===== src/rtl/dma_pkg.sv =====
// Shared definitions for the DMA CSR engine: register map, CTRL/STATUS bit
// positions and the engine state encoding.
package dma_pkg;

  localparam int CH_STRIDE = 32;
  localparam int CH_SHIFT  = $clog2(CH_STRIDE);

  localparam logic [CH_SHIFT-1:0] OFF_SRC    = 5'h00;
  localparam logic [CH_SHIFT-1:0] OFF_DST    = 5'h04;
  localparam logic [CH_SHIFT-1:0] OFF_LEN    = 5'h08;
  localparam logic [CH_SHIFT-1:0] OFF_CTRL   = 5'h0C;
  localparam logic [CH_SHIFT-1:0] OFF_STATUS = 5'h10;

  localparam int CTRL_START  = 0;
  localparam int CTRL_IRQ_EN = 1;
  localparam int CTRL_ABORT  = 2;

  localparam int STAT_BUSY    = 0;
  localparam int STAT_DONE    = 1;
  localparam int STAT_ABORTED = 2;

  typedef enum logic [1:0] {
    IDLE = 2'd0,
    LOAD = 2'd1,
    XFER = 2'd2
  } dma_state_e;

endpackage


===== src/rtl/dma_rr_arbiter.sv =====
// Round-robin channel picker: first requester at or after ptr_i, wrapping.
module dma_rr_arbiter #(
  parameter int NUM_CH = 4,
  localparam int CH_W  = (NUM_CH > 1) ? $clog2(NUM_CH) : 1
) (
  input  logic [NUM_CH-1:0] req_i,
  input  logic [CH_W-1:0]   ptr_i,
  output logic [CH_W-1:0]   gnt_idx_o,
  output logic              gnt_vld_o
);

  // Scan from the farthest candidate back so the nearest requester wins last.
  always_comb begin
    gnt_vld_o = 1'b0;
    gnt_idx_o = '0;
    for (int i = NUM_CH - 1; i >= 0; i--) begin
      if (req_i[(int'(ptr_i) + i) % NUM_CH]) begin
        gnt_vld_o = 1'b1;
        gnt_idx_o = CH_W'((int'(ptr_i) + i) % NUM_CH);
      end
    end
  end

endmodule


===== src/rtl/dma_csr_engine.sv =====
// Multi-channel DMA engine: per-channel CSRs on a simple register bus and a
// single IDLE/LOAD/XFER engine that serves busy channels round-robin.
module dma_csr_engine
  import dma_pkg::*;
#(
  parameter int DATA_W = 32,
  parameter int ADDR_W = 32,
  parameter int NUM_CH = 4,
  localparam int CH_W  = (NUM_CH > 1) ? $clog2(NUM_CH) : 1
) (
  input  logic              clk,
  input  logic              rst,
  input  logic              wr_en,
  input  logic              rd_en,
  input  logic [ADDR_W-1:0] addr,
  input  logic [DATA_W-1:0] wdata,
  output logic [DATA_W-1:0] rdata,
  output logic              rvalid,
  output logic              err,
  output logic              xfer_valid,
  input  logic              xfer_ready,
  output logic [CH_W-1:0]   xfer_ch,
  output logic [ADDR_W-1:0] xfer_src,
  output logic [ADDR_W-1:0] xfer_dst,
  output logic [NUM_CH-1:0] irq
);

  localparam int BEAT_B = DATA_W / 8;

  dma_state_e        state_q, state_d;
  logic [CH_W-1:0]   act_q, act_d;
  logic [CH_W-1:0]   ptr_q, ptr_d;
  logic [ADDR_W-1:0] csrc_q, csrc_d, cdst_q, cdst_d;
  logic [DATA_W-1:0] crem_q, crem_d;

  logic [ADDR_W-1:0] src_q [NUM_CH];
  logic [ADDR_W-1:0] src_d [NUM_CH];
  logic [ADDR_W-1:0] dst_q [NUM_CH];
  logic [ADDR_W-1:0] dst_d [NUM_CH];
  logic [DATA_W-1:0] len_q [NUM_CH];
  logic [DATA_W-1:0] len_d [NUM_CH];
  logic [NUM_CH-1:0] irqen_q, irqen_d, busy_q, busy_d;
  logic [NUM_CH-1:0] done_q, done_d, abrt_q, abrt_d;

  logic [DATA_W-1:0] rdata_q, rdata_d;
  logic              rvalid_q, rvalid_d, err_q, err_d;

  logic [ADDR_W-1:0]   ch_full;
  logic [CH_SHIFT-1:0] off;
  logic [CH_W-1:0]     ch;
  logic                off_ok, bad, wr_ok, rd_ok;
  logic [CH_W-1:0]     gnt_idx;
  logic                gnt_vld;
  logic                complete, abort_req;

  // Address decode: channel index above the per-channel window, offset within.
  always_comb begin
    ch_full = addr >> CH_SHIFT;
    off     = addr[CH_SHIFT-1:0];
    ch      = ch_full[CH_W-1:0];
    off_ok  = (off == OFF_SRC) || (off == OFF_DST) || (off == OFF_LEN) ||
              (off == OFF_CTRL) || (off == OFF_STATUS);
    bad     = !off_ok || (ch_full >= ADDR_W'(NUM_CH)) || (wr_en && rd_en);
    wr_ok   = wr_en && !bad;
    rd_ok   = rd_en && !bad;
  end

  dma_rr_arbiter #(.NUM_CH(NUM_CH)) u_arb (
    .req_i     (busy_q),
    .ptr_i     (ptr_q),
    .gnt_idx_o (gnt_idx),
    .gnt_vld_o (gnt_vld)
  );

  always_comb begin
    state_d   = state_q;
    act_d     = act_q;
    ptr_d     = ptr_q;
    csrc_d    = csrc_q;
    cdst_d    = cdst_q;
    crem_d    = crem_q;
    src_d     = src_q;
    dst_d     = dst_q;
    len_d     = len_q;
    irqen_d   = irqen_q;
    busy_d    = busy_q;
    done_d    = done_q;
    abrt_d    = abrt_q;
    rdata_d   = '0;
    rvalid_d  = rd_en;
    err_d     = (wr_en || rd_en) && bad;
    complete  = 1'b0;
    abort_req = 1'b0;

    if (rd_ok) begin
      case (off)
        OFF_SRC:    rdata_d = DATA_W'(src_q[ch]);
        OFF_DST:    rdata_d = DATA_W'(dst_q[ch]);
        OFF_LEN:    rdata_d = len_q[ch];
        OFF_CTRL:   rdata_d = DATA_W'(irqen_q[ch]) << CTRL_IRQ_EN;
        OFF_STATUS: rdata_d = (DATA_W'(busy_q[ch]) << STAT_BUSY) |
                              (DATA_W'(done_q[ch]) << STAT_DONE) |
                              (DATA_W'(abrt_q[ch]) << STAT_ABORTED);
        default:    rdata_d = '0;
      endcase
    end

    // Transfer parameters are frozen while a channel is busy.
    if (wr_ok) begin
      case (off)
        OFF_SRC: if (!busy_q[ch]) src_d[ch] = ADDR_W'(wdata);
        OFF_DST: if (!busy_q[ch]) dst_d[ch] = ADDR_W'(wdata);
        OFF_LEN: if (!busy_q[ch]) len_d[ch] = wdata;
        OFF_CTRL: begin
          irqen_d[ch] = wdata[CTRL_IRQ_EN];
          if (wdata[CTRL_START] && !busy_q[ch]) busy_d[ch] = 1'b1;
          if (wdata[CTRL_ABORT] && busy_q[ch])  abort_req   = 1'b1;
        end
        OFF_STATUS: begin
          if (wdata[STAT_DONE])    done_d[ch] = 1'b0;
          if (wdata[STAT_ABORTED]) abrt_d[ch] = 1'b0;
        end
        default: ;
      endcase
    end

    case (state_q)
      IDLE: begin
        if (gnt_vld) begin
          state_d = LOAD;
          act_d   = gnt_idx;
          ptr_d   = (gnt_idx == CH_W'(NUM_CH - 1)) ? '0 : gnt_idx + 1'b1;
        end
      end
      LOAD: begin
        // Channel may have been aborted while it was being granted.
        if (!busy_q[act_q]) begin
          state_d = IDLE;
        end else if (len_q[act_q] == '0) begin
          complete = 1'b1;
          state_d  = IDLE;
        end else begin
          csrc_d  = src_q[act_q];
          cdst_d  = dst_q[act_q];
          crem_d  = len_q[act_q];
          state_d = XFER;
        end
      end
      XFER: begin
        if (xfer_ready) begin
          csrc_d = csrc_q + ADDR_W'(BEAT_B);
          cdst_d = cdst_q + ADDR_W'(BEAT_B);
          crem_d = crem_q - 1'b1;
          if (crem_q == DATA_W'(1)) begin
            complete = 1'b1;
            state_d  = IDLE;
          end
        end
      end
      default: state_d = IDLE;
    endcase

    // Hardware set happens after the W1C clears so set wins on a collision.
    if (complete) begin
      busy_d[act_q] = 1'b0;
      done_d[act_q] = 1'b1;
    end
    if (abort_req && !(complete && ch == act_q)) begin
      busy_d[ch] = 1'b0;
      abrt_d[ch] = 1'b1;
      if (state_q != IDLE && ch == act_q) state_d = IDLE;
    end
  end

  always_ff @(posedge clk) begin
    if (rst) begin
      state_q  <= IDLE;
      act_q    <= '0;
      ptr_q    <= '0;
      csrc_q   <= '0;
      cdst_q   <= '0;
      crem_q   <= '0;
      irqen_q  <= '0;
      busy_q   <= '0;
      done_q   <= '0;
      abrt_q   <= '0;
      rdata_q  <= '0;
      rvalid_q <= 1'b0;
      err_q    <= 1'b0;
      for (int c = 0; c < NUM_CH; c++) begin
        src_q[c] <= '0;
        dst_q[c] <= '0;
        len_q[c] <= '0;
      end
    end else begin
      state_q  <= state_d;
      act_q    <= act_d;
      ptr_q    <= ptr_d;
      csrc_q   <= csrc_d;
      cdst_q   <= cdst_d;
      crem_q   <= crem_d;
      irqen_q  <= irqen_d;
      busy_q   <= busy_d;
      done_q   <= done_d;
      abrt_q   <= abrt_d;
      rdata_q  <= rdata_d;
      rvalid_q <= rvalid_d;
      err_q    <= err_d;
      src_q    <= src_d;
      dst_q    <= dst_d;
      len_q    <= len_d;
    end
  end

  assign rdata      = rdata_q;
  assign rvalid     = rvalid_q;
  assign err        = err_q;
  assign xfer_valid = (state_q == XFER);
  assign xfer_ch    = act_q;
  assign xfer_src   = csrc_q;
  assign xfer_dst   = cdst_q;
  assign irq        = done_q & irqen_q;

endmodule


===== config.mk =====
export PLATFORM = ihp-sg13g2
export DESIGN_NAME = dma_csr_engine
export DESIGN_NICKNAME = d
export VERILOG_FILES = /design/src/rtl/dma_pkg.sv /design/src/rtl/dma_rr_arbiter.sv /design/src/rtl/dma_csr_engine.sv
export SDC_FILE = /design/constraint.sdc
export NUM_CORES = 2
export LEC_CHECK = 0
export BUFFER_PORTS_ARGS = -buffer_cell sg13g2_buf_4
export CORE_MARGIN = 22
export CORE_UTILIZATION = 45
export DETAILED_ROUTE_END_ITERATION = 8
export GPL_TIMING_DRIVEN = 0
export HOLD_SLACK_MARGIN = 0.06
export PLACE_DENSITY = 0.66
export SLEW_MARGIN = 20
export SYNTH_ARGS = -nofsm -noshare
export SYNTH_HDL_FRONTEND = slang
export SYNTH_SLANG_ARGS = --single-unit

===== constraint.sdc =====
create_clock -name clk -period 1.6 [get_ports clk]
set_input_delay 0.32 -clock clk [delete_from_list [all_inputs] [get_ports clk]]
set_output_delay 0.32 -clock clk [all_outputs]
set_load 0.02 [all_outputs]

======== Yosys cells after proc, flatten, opt, wreduce, memory -nomap -nowiden ========
Cells that the tools add are included.
cells by class
  muxes and demuxes ....................... 100
  add/subtract/negate cells ............... 7
  reduce and logical (&&, ||, !) cells .... 38
  order comparisons ....................... 12
  bitwise logic cells ..................... 19
  equality and inequality tests ........... 12
operators by type and width
  kind                   number
  $mux 32                22
  $bmux 32 s2            6
  $bwmux 128             3
  $pmux 32 s2            3
  $pmux 32 s5            1
  $add 32x3->32 const B  2
  $demux 32 s2           1
  $mux 4                 13
  $eq 32x1->1 const B    1
  $logic_not 32->1       1
  $sub 32x1->32 const B  1
  $ge 27x3->1 const B    1
  $mux 1                 25
  $mux 2                 12
  $and 4x4->4            5
  $bmux 1 s2             9
  $logic_and 1x1->1      12
  $lt 3x4->1 const B     3
  $or 4x4->4             3
  $eq 5x4->1 const B     2
  $lt 2x3->1 const B     3
  $reduce_and 3->1       3
  $not 4->4              2
  $reduce_or 2->1        4
  28 further kinds       50
storage, ports and cells
  bits of input ports ..................... 69
  register bits after elaboration ......... 536

======== Depth between registers and ports, before layout ========
  word-level depth ........................ 15
  depth in mapped cells ................... 14
  gate-level depth less buffers ........... 7

======== Modules after synthesis ========
Synthesis repeated with hierarchy kept, for this count alone.
second synthesis, totals
  cells, all modules ...................... 3249
  area, all modules ....................... 55721.9 µm²
by module, submodules not included
  module          area each (µm²)  times used  cells an instance  sequential area each (µm²)
  dma_csr_engine  55587.6          1           3236               26258.0
  dma_rr_arbiter  134.3            1           13                 0.0

======== Least setup slack after synthesis ========
No wires, ideal clock.
  path kind ............................... reg-to-reg
  from .................................... register act_q[0] (netlist: xfer_ch[0])
  to ...................................... register crem_q[17]
  stages on the path, launching flop included .. 14
  setup time .............................. 0.125 ns
  slack ................................... -0.191 ns
  arrival time ............................ 1.666 ns
  data required time ...................... 1.475 ns
  period minus slack after synthesis ...... 1.791 ns
  cells stage by stage .................... dfrbpq_1 > buf_16 > buf_16 > mux4_1 > nor4_1 > and4_1 > and4_1 > buf_8 > nand2b_2 > buf_8 > buf_16 > buf_16 > nand2_2 > a21oi_2
on the way
  longest elaborated chain between the ends .. 7
  elaborated cells on any way between the ends .. 13
  classes of those cells .................. eq/ne: 2; mux: 8; bitwise: 1; reduce/logical: 2
ends and longest elaborated chain
  element                                                           RTL line                                      text
  start, declared                                                   dma_csr_engine.sv:31                          logic [CH_W-1:0] act_q, act_d;
  start signal, assigned                                            dma_csr_engine.sv:197                         act_q <= act_d;
  $not 2->3 (not written as such)                                   dma_csr_engine.sv:139, dma_csr_engine.sv:145
  $bmux 32 s2                                                       dma_csr_engine.sv:139, dma_csr_engine.sv:145
  $mux 32 (not written as such) (2 in series)                       dma_csr_engine.sv:139, dma_csr_engine.sv:145
  $logic_not 32->1 or $mux 32 (tied branches)                       dma_csr_engine.sv:139                         end else if (len_q[act_q] == '0) begin
  $ne 2x2->1 (no source line) or $mux 32 (tied branches)            -
  $reduce_and 4->1 (no source line) or $pmux 32 s2 (tied branches)  -
  end signal, assigned                                              dma_csr_engine.sv:201                         crem_q <= crem_d;
  end, declared                                                     dma_csr_engine.sv:34                          logic [DATA_W-1:0] crem_q, crem_d;
Parallel ways exist; a longest one is shown, timed or not. The select of a mux whose other input is x is not followed.
A chain may end at the register's enable or synchronous reset.

======== Worst setup path after layout ========
  from .................................... register act_q[0] (netlist: xfer_ch[0])
  to ...................................... register csrc_q[24] (netlist: xfer_src[24])
on the way
  longest elaborated chain between the ends .. 7
  elaborated cells on any way between the ends .. 16
  classes of those cells .................. eq/ne: 2; mux: 11; bitwise: 1; reduce/logical: 2
ends and longest elaborated chain
  element                                                           RTL line                                      text
  $not 2->3 (not written as such)                                   dma_csr_engine.sv:139, dma_csr_engine.sv:143
  $bmux 32 s2 (on tied branches)                                    dma_csr_engine.sv:139, dma_csr_engine.sv:143
  $mux 32 (on tied branches) (2 in series)                          dma_csr_engine.sv:139, dma_csr_engine.sv:143
  $logic_not 32->1 or $mux 32 (tied branches)                       dma_csr_engine.sv:139
  $ne 2x2->1 (no source line) or $mux 32 (tied branches)            -
  $reduce_and 4->1 (no source line) or $pmux 32 s2 (tied branches)  -
  end signal, assigned                                              dma_csr_engine.sv:199                         csrc_q <= csrc_d;
  end, declared                                                     dma_csr_engine.sv:33                          logic [ADDR_W-1:0] csrc_q, csrc_d, cdst_q, cdst_d;
Parallel ways exist; a longest one is shown, timed or not. The select of a mux whose other input is x is not followed.

==> impl_metrics.json <==
{
  "p_per_area_nw_per_um2": 418,
  "fin_crit_sh": 1.40,
  "cts_buffer_depth": 3,
  "syn2layout_area_growth_pct": 37.1,
  "antenna_found_initial": 1,
  "post-route-min-period_ps": 2240,
  "cap_violations": 0,
  "r2r-start": "xfer_ch[0]$_SDFFE_PP0P_",
  "core-area_um2": 127000,
  "tap_cells": 0,
  "finalSetupViolations": 485,
  "vdd.ir_drop.worst_mv": 17.6,
  "slowest_stage": "mux4_1",
  "ys.flop_type": "dfrbpq_1",
  "synthMuxAreaShare": 0.144,
  "drtPass1Iterations": 5,
  "relSlewSlack": 0.786,
  "finalHoldViolations": 0,
  "cpPeakStageDelay_ps": 360,
  "fin_util": 0.621,
  "synth_comb_area_leader": "simple AND/OR/NAND/NOR gates",
  "die_width_um": 401,
  "cp-start-kind": "flip-flop",
  "worstPathRequired_ps": 1810,
  "antennaDiodeCount": 0,
  "path_cells": "buf_16 -> buf_16 -> buf_4 -> mux4_1 -> nor4_2 -> and4_1 -> and4_1 -> buf_8 -> buf_8 -> nor2b_2 -> buf_16 -> buf_4 -> a221oi_1 -> a21oi_2",
  "fillers": 6085,
  "syn_area_per_cell_um2": 17.7,
  "grt_pass1_vias": 28200,
  "grt_max_degree": 17,
  "yosys_warnings": 1,
  "die_area_um2": 161000,
  "fin_ws_ps": -641,
  "hpwl_mm": 150,
  "timing.critical_path.buf_inv": 7,
  "ant_nets": 0,
  "fin_worst_skew_ps": 14.4,
  "crit_top_cell": "buf_16",
  "synth-seq-cells": 536,
  "synth-xor-area-share": 0.000758,
  "netlist_top_cells_area": "dfrbpq_1 46%, mux4_1 13%, nand2_1 11%",
  "violations": "max-fanout violations, negative setup slack",
  "io_pins": 174,
  "metal4WireLength_mm": 22.6,
  "clkTransAtPathRegs_ps": 20,
  "crit_family": "buffers and inverters",
  "holdWs_ps": 152,
  "outcome": "finished with violations",
  "via_per_inst": 6.74,
  "drt_wl_total_mm": 194,
  "hp-class": "input pin to flip-flop",
  "rrSetupSlack_ps": -640,
  "finalNetCount": 4501,
  "yosys.area_share.simple": 0.179,
  "start_util": 0.453,
  "multi_input_area_um2": 27500,
  "setup_tns_ps": -114870,
  "seq_area_frac_synth": 0.457,
  "vias": 29900,
  "rsz0062_at_grt": "true",
  "wl_metal2_mm": 86.5,
  "seqCellArea_um2": 26300,
  "io_buffers": 161,
  "h-tree-depth": 4,
  "worstMarginPinSlew_ps": 537,
  "route.detailed.drc": 0,
  "drive_gt1_frac": 0.266,
  "synth_compound_area_frac": 0.124,
  "cts_tree": "done",
  "grt_pass1_wl_mm": 258,
  "numCtsBuffers": 84,
  "yosys.area.top_type_share": 0.457,
  "place_congestion": 0.508,
  "wl_per_cell_um": 43.8,
  "critical_path_class": "flip-flop to flip-flop",
  "gr-total-overflow": 0,
  "leakage_nw": 3710,
  "die_h_um": 401,
  "cp-end-kind": "flip-flop",
  "synth_cell_type_count": 41,
  "grt.total_usage": 0.150,
  "dr.first_iter.drc_count": 2745,
  "critPathMaxFanout": 5,
  "worstSetupStartpoint": "xfer_ch[0]$_SDFFE_PP0P_",
  "maxSlewViolCount": 0,
  "drv_fanout": 1,
  "synth_top_area_cell": "dfrbpq_1",
  "placement_rows": 94,
  "clk_latency_ps": 350,
  "max_freq_mhz": 446,
  "syn_inst": 3247,
  "wl_metal3_mm": 84.1,
  "critPathArrivalTime_ps": 2450,
  "cts_root_buf": "buf_16",
  "syn-cell-area_um2": 57400,
  "min-delay-start": "wdata[7]",
  "numClockSinks": 536,
  "p_total_mw": 32.9
}
logic make-up (layout without fill, tap and decap cells):
family	count (synthesis)	in the layout
other	1	536
buffers and inverters	431	1092
muxes	240	240
and+or+nand+nor	1291	1291
xor gates and xnor gates	3	3
AOI/OAI and AO/OA	745	745
DFF	536	536
timing repair:
item                                    CTS  global route
hold buffers                              0             2
setup buffers                            98            67
gates resized for setup                 388           629
pin swaps                                77           152
hold endpoints to repair                  0             2
endpoints found under the setup margin  524           523
worst reg2reg max path, stage by stage, from the launching register on:
cell,delay [ps]
dfrbpq_2,200
buf_16,80
buf_16,70
buf_4,130
mux4_1,360
nor4_2,150
and4_1,180
and4_1,170
buf_8,90
buf_8,70
nor2b_2,60
buf_16,90
buf_4,90
a221oi_1,250
a21oi_2,110
cell usage after synthesis (38+ instances only):
| library cell | n |
|---|---|
| buf_1 | 141 |
| buf_4 | 58 |
| nor2_1 | 136 |
| mux4_1 | 195 |
| and2_1 | 43 |
| o21ai_1 | 117 |
| nand2_1 | 849 |
| a21oi_1 | 506 |
| buf_8 | 88 |
| mux2_1 | 45 |
| buf_2 | 89 |
| dfrbpq_1 | 536 |
| nand2b_1 | 38 |
| inv_1 | 42 |
| a22oi_1 | 75 |
| nand3_1 | 56 |
report_power, final:
part | internal [mW] | switching (mW)
registers | 18.2 | 0.000506
logic | 0.514 | 0.856
clock network | 8.80 | 4.57
final cells by class:
class | count | share of cell area
Multi-Input combinational cell | 2279 | 0.349
Buffer | 368 | 0.0803
Sequential cell | 536 | 0.333
Tie cell | 536 | 0.0494
Clock buffer | 97 | 0.0559
Timing Repair Buffer | 582 | 0.129
Inverter | 45 | 0.00334
metrics by stage:
step	std cells	cell area, µm²	setup WS (ps)
after floorplan	3782	61800	-118
after global placement	3943	64100	-615
after detailed placement	4213	66100	-2700
after CTS	4399	74100	-633
after global routing	4443	78800	-707
final	4443	78800	-641
registers in the layout (all words and copies together), names as in the netlist:
signal    flops
xfer_src     32
state_q       2
done_q        4
src_q       128
ptr_q         2
dst_q       128
rdata        32
xfer_ch       2
irqen_q       4
xfer_dst     32
rvalid        1
err           1
busy_q        4
len_q       128
abrt_q        4
crem_q       32
final timing paths:
check,to,depth (start not counted)
setup / recovery,xfer_src[24]$_SDFFE_PP0P_,14
hold / removal,dst_q[71]$_SDFFE_PP0P_,3
setup reg to reg,xfer_src[24]$_SDFFE_PP0P_,14
hold reg to reg,len_q[39]$_SDFFE_PP0P_,2
metal layers:
metal,share of wire,vias up,GRT usage
Metal4,0.12,88,0.0322
Metal1,-,13800,-
Metal2,0.44,14300,0.342
Metal5,0.0067,-,0.00203
Metal3,0.43,1795,0.236
cell usage in the layout, fill, tap and decap left out, types with 3 or more instances in the layout:
| master | synthesis | layout |
|---|---|---|
| or2_1 | 14 | 13 |
| nand2b_1 | 38 | 38 |
| buf_4 | 58 | 234 |
| nand4_1 | 21 | 21 |
| tiehi | 1 | 536 |
| and3_1 | 6 | 6 |
| buf_2 | 89 | 129 |
| nor3_1 | 35 | 31 |
| nor4_1 | 23 | 15 |
| inv_2 | 2 | 4 |
| buf_1 | 141 | 304 |
| nor4_2 | 7 | 15 |
| o21ai_1 | 117 | 117 |
| dfrbpq_2 | 0 | 3 |
| a21oi_2 | 10 | 167 |
| nor2_2 | 10 | 22 |
| nor3_2 | 7 | 11 |
| nand2_1 | 849 | 646 |
| a21o_1 | 17 | 17 |
| a22oi_1 | 75 | 75 |
| nand3b_1 | 4 | 4 |
| and4_1 | 12 | 12 |
| inv_1 | 42 | 39 |
| buf_16 | 10 | 237 |
| buf_8 | 88 | 141 |
| dfrbpq_1 | 536 | 533 |
| mux4_1 | 195 | 195 |
| mux2_1 | 45 | 45 |
| nor2b_1 | 14 | 14 |
| nand3_1 | 56 | 56 |
| a221oi_1 | 20 | 20 |
| nor2_1 | 136 | 124 |
| and2_1 | 43 | 43 |
| a21oi_1 | 506 | 349 |
| nand2_2 | 11 | 214 |
(Power assumes the default switching activity.)
